==> config.mk <==
export PLATFORM = asap7
export DESIGN_NAME = mult_control_unit
export DESIGN_NICKNAME = d
export VERILOG_FILES = /design/src/rtl/mult_pkg.sv /design/src/rtl/mult_control_unit_iter_counter.sv /design/src/rtl/mult_control_unit.sv
export SDC_FILE = /design/constraint.sdc
export NUM_CORES = 1
export LEC_CHECK = 0
export ABC_CLOCK_PERIOD_IN_PS = 320
export BUFFER_PORTS_ARGS = -buffer_cell BUFx2_ASAP7_75t_R
export CAP_MARGIN = 20
export CORE_AREA = 1 1 5.1 5.3
export CORNER = WC
export DETAILED_ROUTE_END_ITERATION = 8
export DIE_AREA = 0 0 6.1 6.3
export PLACE_DENSITY = 0.59
export RECOVER_POWER = 100
export SLEW_MARGIN = 20
export SYNTH_ARGS = -nofsm -noshare
export SYNTH_HDL_FRONTEND = slang
export SYNTH_SLANG_ARGS = --single-unit
==> constraint.sdc <==
# times in ps, capacitances in fF
create_clock -name clk -period 320 [get_ports clk]
set_clock_uncertainty 20 [all_clocks]
set_input_delay 80 -clock clk [delete_from_list [all_inputs] [get_ports clk]]
set_output_delay 80 -clock clk [all_outputs]
set_load 2 [all_outputs]
==> src/rtl/mult_pkg.sv <==
// Shared constants for the shift-and-add multiplier sequencer: default width
// and the binary state encoding of the control FSM.
package mult_pkg;

  localparam int DEFAULT_WIDTH = 8;

  localparam logic [2:0] S_IDLE  = 3'd0;
  localparam logic [2:0] S_LOAD  = 3'd1;
  localparam logic [2:0] S_CHECK = 3'd2;
  localparam logic [2:0] S_ADD   = 3'd3;
  localparam logic [2:0] S_SHIFT = 3'd4;
  localparam logic [2:0] S_DONE  = 3'd5;

endpackage

==> src/rtl/mult_control_unit_iter_counter.sv <==
// Loadable down-counter with a zero flag; tracks the remaining multiplier bits.
module iter_counter #(
  parameter int W = 3
) (
  input  logic         i_clk,
  input  logic         i_reset,
  input  logic         i_load,
  input  logic         i_dec,
  input  logic [W-1:0] i_load_val,
  output logic         o_zero
);

  logic [W-1:0] r_count;

  // Load has priority over decrement.
  always_ff @(posedge i_clk) begin
    if (i_reset) begin
      r_count <= '0;
    end else if (i_load) begin
      r_count <= i_load_val;
    end else if (i_dec) begin
      r_count <= r_count - 1'b1;
    end
  end

  assign o_zero = (r_count == '0);

endmodule

==> src/rtl/mult_control_unit.sv <==
// Moore sequencer for the shift-and-add multiplier datapath: load, then one
// check/(add)/shift round per multiplier bit, then a one-cycle done pulse.
module mult_control_unit
  import mult_pkg::*;
#(
  parameter int WIDTH = DEFAULT_WIDTH
) (
  input  logic       clk,
  input  logic       reset,
  input  logic       start,
  input  logic       q0,
  output logic       load,
  output logic       add,
  output logic       shift,
  output logic       busy,
  output logic       done,
  output logic [2:0] dbg_state
);

  localparam int CW = (WIDTH > 1) ? $clog2(WIDTH) : 1;
  localparam logic [CW-1:0] CNT_INIT = CW'(WIDTH - 1);

  logic [2:0] r_state;
  logic [2:0] w_next;
  logic       w_cnt_zero;
  logic       w_cnt_load;
  logic       w_cnt_dec;

  // Host handshake: start is a request honoured only while busy=0; once taken,
  // busy stays high until the cycle after the single-cycle done pulse.
  always_ff @(posedge clk) begin
    if (reset) begin
      r_state <= S_IDLE;
    end else begin
      r_state <= w_next;
    end
  end

  always_comb begin
    w_next = S_IDLE;
    case (r_state)
      S_IDLE:  w_next = start ? S_LOAD : S_IDLE;
      S_LOAD:  w_next = S_CHECK;
      S_CHECK: w_next = q0 ? S_ADD : S_SHIFT;
      S_ADD:   w_next = S_SHIFT;
      S_SHIFT: w_next = w_cnt_zero ? S_DONE : S_CHECK;
      S_DONE:  w_next = S_IDLE;
      default: w_next = S_IDLE;
    endcase
  end

  // The last SHIFT leaves the counter at zero, so it never wraps.
  assign w_cnt_load = (r_state == S_LOAD);
  assign w_cnt_dec  = (r_state == S_SHIFT) && !w_cnt_zero;

  iter_counter #(
    .W(CW)
  ) u_iter_counter (
    .i_clk      (clk),
    .i_reset    (reset),
    .i_load     (w_cnt_load),
    .i_dec      (w_cnt_dec),
    .i_load_val (CNT_INIT),
    .o_zero     (w_cnt_zero)
  );

  assign load      = (r_state == S_LOAD);
  assign add       = (r_state == S_ADD);
  assign shift     = (r_state == S_SHIFT);
  assign done      = (r_state == S_DONE);
  assign busy      = (r_state != S_IDLE) && (r_state <= S_DONE);
  assign dbg_state = r_state;

endmodule

==> flow_metrics.env, run 1 <==
export IMPL_dieArea_um2=38.4
export IMPL_cap_violations=0
export IMPL_synth_area_um2=5.07
export IMPL_clock_path_buffers=2
export IMPL_fin_ws_ps=-58.7
export IMPL_cts_sinks=6
export IMPL_critPathLaunchType="flop"
export IMPL_numCtsBuffers=3
export IMPL_antenna_cells=0
export IMPL_hold_viol_final=0
export IMPL_dpl_cell_count=97
export IMPL_stdcell_count=106
export IMPL_wl_um=123
export IMPL_grt_pass1_wl_um=207
export IMPL_crit_type="flop to output port"
export IMPL_worst_path_max_fanout=6
export IMPL_synth_seq_cells=6
export IMPL_rsz0062_at_grt="yes"
export IMPL_p_clk_share_pct=20.5
export IMPL_holdWs_ps=36.4
export IMPL_worst_hold_path_num_cells=2
export IMPL_final_common_cell="BUFx2"
export IMPL_dp_hpwl_um=90.1
export IMPL_r2r_cells=6
export IMPL_vias=503
export IMPL_nets=82
export IMPL_synthCells=43
export IMPL_layout_common_cells="BUFx2, BUFx3, BUFx6f, AND3x1, DFFHQNx1"
export IMPL_die_h_um=6.30
export IMPL_period_share_pct=118
export IMPL_yosys_warnings=1
export IMPL_combPwrFrac_pct=46.2
export IMPL_p_sw_mw=0.0209
export IMPL_die_w_um=6.10
export IMPL_syn_num_nets=47
export IMPL_timing_final_max_slew_violations=0
export IMPL_gr_total_overflow=0
export IMPL_pin_count=12
export IMPL_syn_to_final_growth_pct=83.0
export IMPL_floorplan_initialDensity_pct=30.9
export IMPL_power_leakage_nw=157
export IMPL_rows=15
export IMPL_io_buffers=11
export IMPL_wl_per_cell_um=1.16
export IMPL_core_um2=16.4
export IMPL_clock_latency_ps=54
export IMPL_grt_max_degree=7
export IMPL_yosysSeqAreaShare_pct=34.5
export IMPL_setup_viol=13
export IMPL_first_pass_iters=3
export IMPL_ir_drop_uv=2200
export IMPL_layout_drive_gt1_share_pct=57.9
export IMPL_cts_tree="done"
export IMPL_routed_via_density=4.75
export IMPL_worstPathRequired_ps=220
export IMPL_violations="negative setup slack"
export IMPL_cts_root_buffer="BUFx2"
export IMPL_fmax_mhz=2640
export IMPL_end_kind="output port"
export IMPL_drc=0
export IMPL_place_congestion=0.486
export IMPL_place_ws_ps=-12.5
export IMPL_antenna_left=0
export IMPL_grtUsageTotal_pct=4.42
export IMPL_p_seq_share_pct=33.4
export IMPL_status="complete, but fails checks"
export IMPL_pwr_density_cell_nw_per_um2=7350
export IMPL_clk_pin_slew_ps=21
export IMPL_cts_htree_levels=1
export IMPL_grt_pass1_vias=506
export IMPL_hp_class="input pin to flop"
export IMPL_p_sw_share_pct=30.6
export IMPL_drt_iter0_drc=12
export IMPL_worst_slew_pin_slew_ps=90.1
export IMPL_arrival_ps=279
export IMPL_synth_cell_types=18
export IMPL_intPower_mw=0.0472
export IMPL_avgSynthCellArea_um2=0.118
export IMPL_fin_util_pct=56.6
export IMPL_slew_headroom_pct=71.8
export IMPL_period_needed_ps=379
==> per-stage QoR <==
step	area [um^2]	power (mW)	TNS (ps)
after global routing	9.29	0.0706	-579
after global placement	7.76	0.0462	-34.0
after detailed placement	7.76	0.0461	-31.1
after CTS	8.82	0.0639	-399
after floorplan	5.07	0.0371	-26.7
final	9.29	0.0682	-432
==> logic make-up (layout without fill, tap and decap cells) <==
| family | Yosys count | after routing | share of synthesized area [%] |
|---|---|---|---|
| flip-flops | 6 | 6 | 34.5 |
| AO/OA/AOI/OAI | 9 | 9 | 20.1 |
| AND/OR/NAND/NOR | 20 | 20 | 36.5 |
| buffers and inverters | 8 | 41 | 8.91 |
==> what timing repair did <==
action                     4_1_cts  5_1_grt
resized for setup               19       11
setup endpoints to repair       11       14
hold buffers                     0        0
setup buffers                    4        4
gates cloned                     0        0
pin swaps                        6        9
==> cell usage after synthesis, drive strengths merged <==
master | instances | area (um^2)
OA211 | 2 | 0.233
OR3 | 3 | 0.262
AOI211 | 1 | 0.175
NAND2 | 2 | 0.175
NOR2 | 2 | 0.233
BUF | 1 | 0.0729
OR5 | 1 | 0.117
AO32 | 2 | 0.233
AND3 | 6 | 0.525
AND2 | 5 | 0.437
OR4 | 1 | 0.102
DFFHQN | 6 | 1.75
INV | 7 | 0.379
AOI21 | 1 | 0.117
AO21 | 3 | 0.262
==> state kept, by name (all words and copies together), names as in the netlist <==
register,count
dbg_state,3
u_iter_counter.r_count,3
==> final timing paths <==
kind | from | endpoint | slack (ps)
setup reg to reg | dbg_state[1] | dbg_state[2] | -46
hold reg to reg | u_iter_counter.r_count[2] | u_iter_counter.r_count[2] | 73
setup / recovery | dbg_state[1] | load | -59
hold / removal | reset | u_iter_counter.r_count[0] | 36
==> critical path, cell delays in order, from the launching register on <==
cell and delay [ps]:
DFFHQNx1 110, INVx3 22, OR3x1 51, INVx1 15
BUFx3 27
==> routing by layer <==
layer	vias to the layer above	track usage [%]	wire length, um
M6	0	0	0
M2	252	8.99	43
M7	-	0	0
M5	0	2.50	5
M4	7	2.29	15
M3	27	8.06	59
M1	217	-	-
==> power groups by stage <==
stage               Sequential, mW  Clock, mW  Combinational [mW]
finish                      0.0228     0.0140              0.0315
global route                0.0230     0.0146              0.0329
CTS                         0.0228     0.0141              0.0270
detailed placement          0.0233          0              0.0228
global placement            0.0233          0              0.0228
floorplan                   0.0238          0              0.0133
==> area by class of cell <==
type,instances,area [um^2]
Multi-Input combinational cell,29,2.93
Fill cell,106,7.12
Tap cell,30,0.875
Inverter,7,0.379
Sequential cell,6,1.75
Timing Repair Buffer,31,3.13
Clock buffer,3,0.219
Power figures use the tool's default switching activity.
==> inputs of run 2 (changes only) <==
--- a/config.mk
+++ b/config.mk
@@ -5,6 +5,7 @@
 export SDC_FILE = /design/constraint.sdc
 export NUM_CORES = 1
 export LEC_CHECK = 0
+export ABC_AREA = 1
 export ABC_CLOCK_PERIOD_IN_PS = 320
 export BUFFER_PORTS_ARGS = -buffer_cell BUFx2_ASAP7_75t_R
 export CAP_MARGIN = 20
@@ -12,7 +13,7 @@
 export CORNER = WC
 export DETAILED_ROUTE_END_ITERATION = 8
 export DIE_AREA = 0 0 6.1 6.3
-export PLACE_DENSITY = 0.59
+export PLACE_DENSITY = 0.64
 export RECOVER_POWER = 100
 export SLEW_MARGIN = 20
 export SYNTH_ARGS = -nofsm -noshare
==> run 2 against run 1 <==
- the run still ends with negative setup slack unresolved
- setup slack improved by 4.6 ps
- non-clock buffer count down 4
- sequential power grew 4%
- sequential share of layout area increased by 0.21 points
- sequential cell count did not move
- hold slack got worse by 4.9 ps
- first-iteration DRC count down 100%
- synthesized cell count grew 7.0%
- via count down 5.4%
==> flow_metrics.env, run 2 <==
export IMPL_status="complete, but fails checks"
export IMPL_core_um2=16.4
export IMPL_async_flop_share_pct=0
export IMPL_die_h_um=6.30
export IMPL_gr_total_overflow=0
export IMPL_cts_root_buffer="BUFx2"
export IMPL_yosys_warnings=1
export IMPL_r2r_cells=7
export IMPL_drt_iter0_drc=0
export IMPL_min_from="reset"
export IMPL_timing_setup_tns_ps=-368
export IMPL_avgSynthCellArea_um2=0.126
export IMPL_worst_hold_path_num_cells=2
export IMPL_clk_pin_slew_ps=19
export IMPL_cap_violations=0
export IMPL_ir_drop_uv=2240
export IMPL_fmax_mhz=2670
export IMPL_grt_max_degree=8
export IMPL_arrival_ps=274
export IMPL_setup_viol=10
export IMPL_crit_type="flop to output port"
export IMPL_yosysMostFrequentCell="AOI21x1"
export IMPL_yosys_top_cells_area="DFFHQNx1, AOI21x1, NOR2x1, OAI21x1, NAND3x1"
export IMPL_clock_path_buffers=2
export IMPL_synth_cell_types=16
export IMPL_grtUsageTotal_pct=3.87
export IMPL_period_needed_ps=374
export IMPL_holdWs_ps=31.5
export IMPL_rows=15
export IMPL_yosys_most_used_dff="DFFHQNx1"
export IMPL_cts_tree="done"
export IMPL_syn_num_nets=50
export IMPL_fin_ws_ps=-54.1
export IMPL_pwr_density_cell_nw_per_um2=7300
export IMPL_numCtsBuffers=3
export IMPL_grt_pass1_vias=514
export IMPL_cts_sinks=6
export IMPL_yosysTopAreaCell="DFFHQNx1"
export IMPL_floorplan_initialDensity_pct=35.5
export IMPL_dr_wl_m3_um=57
export IMPL_slew_headroom_pct=74.0
export IMPL_busiest_layer="M2"
export IMPL_routed_via_density=4.58
export IMPL_antenna_cells=0
export IMPL_drc=0
export IMPL_hold_viol_final=0
export IMPL_grt_pass1_wl_um=185
export IMPL_hp_class="input pin to flop"
export IMPL_die_w_um=6.10
export IMPL_layout_common_cells="BUFx2, BUFx3, AOI21x1, DFFHQNx1, BUFx6f"
export IMPL_clock_latency_ps=52
export IMPL_vias=476
export IMPL_dp_hpwl_um=83.3
export IMPL_r2r_end="u_iter_counter.r_count[0]"
export IMPL_timing_final_max_slew_violations=0
export IMPL_rsz0062_at_grt="yes"
export IMPL_yosysSeqAreaShare_pct=30.1
export IMPL_wl_um=109
export IMPL_critPathLaunchType="flop"
export IMPL_wl_m4_um=9
export IMPL_worst_slew_pin_slew_ps=83.3
export IMPL_netlist_area_leader_share_pct=30.1
export IMPL_io_buffers=11
export IMPL_layout_drive_gt1_share_pct=52.7
export IMPL_power_leakage_nw=137
export IMPL_nets=80
export IMPL_syn_to_final_growth_pct=57.9
export IMPL_use_m4_pct=2.06
export IMPL_synthCells=46
export IMPL_grtUsagem3_pct=7.08
export IMPL_min_to="u_iter_counter.r_count[1]"
export IMPL_synth_area_um2=5.82
export IMPL_wl_per_cell_um=1.05
export IMPL_first_pass_iters=1
export IMPL_r2r_start="dbg_state[1]"
export IMPL_worst_path_max_fanout=4
export IMPL_synth_common_cells="AOI21x1, DFFHQNx1, INVx1, NOR2x1"
export IMPL_final_common_cell="BUFx2"
export IMPL_cts_htree_levels=1
export IMPL_period_share_pct=117
export IMPL_fin_util_pct=56.0
export IMPL_worstPathRequired_ps=220
export IMPL_place_congestion=0.460
export IMPL_pin_count=12
export IMPL_postCtsHoldBufs=0
export IMPL_end_kind="output port"
export IMPL_synth_seq_cells=6
export IMPL_wl_m2_um=35
export IMPL_use_m2_pct=7.29
export IMPL_reg2reg_slack_ps=-24
export IMPL_violations="negative setup slack"
export IMPL_antenna_left=0
export IMPL_dieArea_um2=38.4
## run 2: layout make-up
type	count	area (um^2)
well taps	30	0.875
multi-input cells	30	3.41
repair buffers	27	2.48
inverters	8	0.452
fillers	96	7.22
clock buffers	3	0.219
flip-flops and latches	6	1.75
## run 2: kinds of logic after synthesis
group	after synthesis	share of synthesized area (%)
AO/OA/AOI/OAI	13	24.6
buffers and inverters	10	12.5
flip-flops	6	30.1
AND/OR/NAND/NOR	17	32.8
## run 2: through the flow
step / power, mW / area [um^2] / setup slack, ps / instances
floorplan: 0.0427 / 5.82 / 5.14 / 46
global placement: 0.0485 / 7.81 / -1.50 / 92
detailed placement: 0.0488 / 7.81 / -3.48 / 92
CTS: 0.0658 / 8.88 / -56.3 / 102
global route: 0.0699 / 9.19 / -69.3 / 104
finish: 0.0671 / 9.19 / -54.1 / 104
## run 2: worst max-delay path by stage
stage | end | start | cells past startpoint
after floorplan | u_iter_counter.r_count[1] | dbg_state[0] | 5
after global placement | busy | dbg_state[1] | 4
after detailed placement | busy | dbg_state[1] | 4
after CTS | busy | dbg_state[1] | 4
after global routing | add | dbg_state[1] | 4
final | add | dbg_state[1] | 4
## run 2: per-layer routing
layer	share of wire [%]	up-vias
M4	8.3	14
M7	0	-
M3	52	16
M6	0	0
M5	5.5	0
M1	-	207
M2	32	239
## run 2: what timing repair did
item | CTS | global route
setup buffers | 7 | 4
cloned | 0 | 0
gates resized for setup | 11 | 9
pin swaps | 6 | 1
endpoints found under the setup margin | 8 | 11
## run 2: worst max-delay path, stage by stage, from the launching register on
cell and delay, ps:
DFFHQNx1 106, INVx2 29, NAND2x1 32, NOR2x1 22, BUFx3 32
## run 2: report_power, final
group | switching (mW) | total, mW | internal, mW
clock | 0.00595 | 0.0133 | 0.00739
combinational | 0.0151 | 0.0301 | 0.0149
sequential | 0.00249 | 0.0236 | 0.0211
total | 0.0236 | 0.0671 | 0.0434
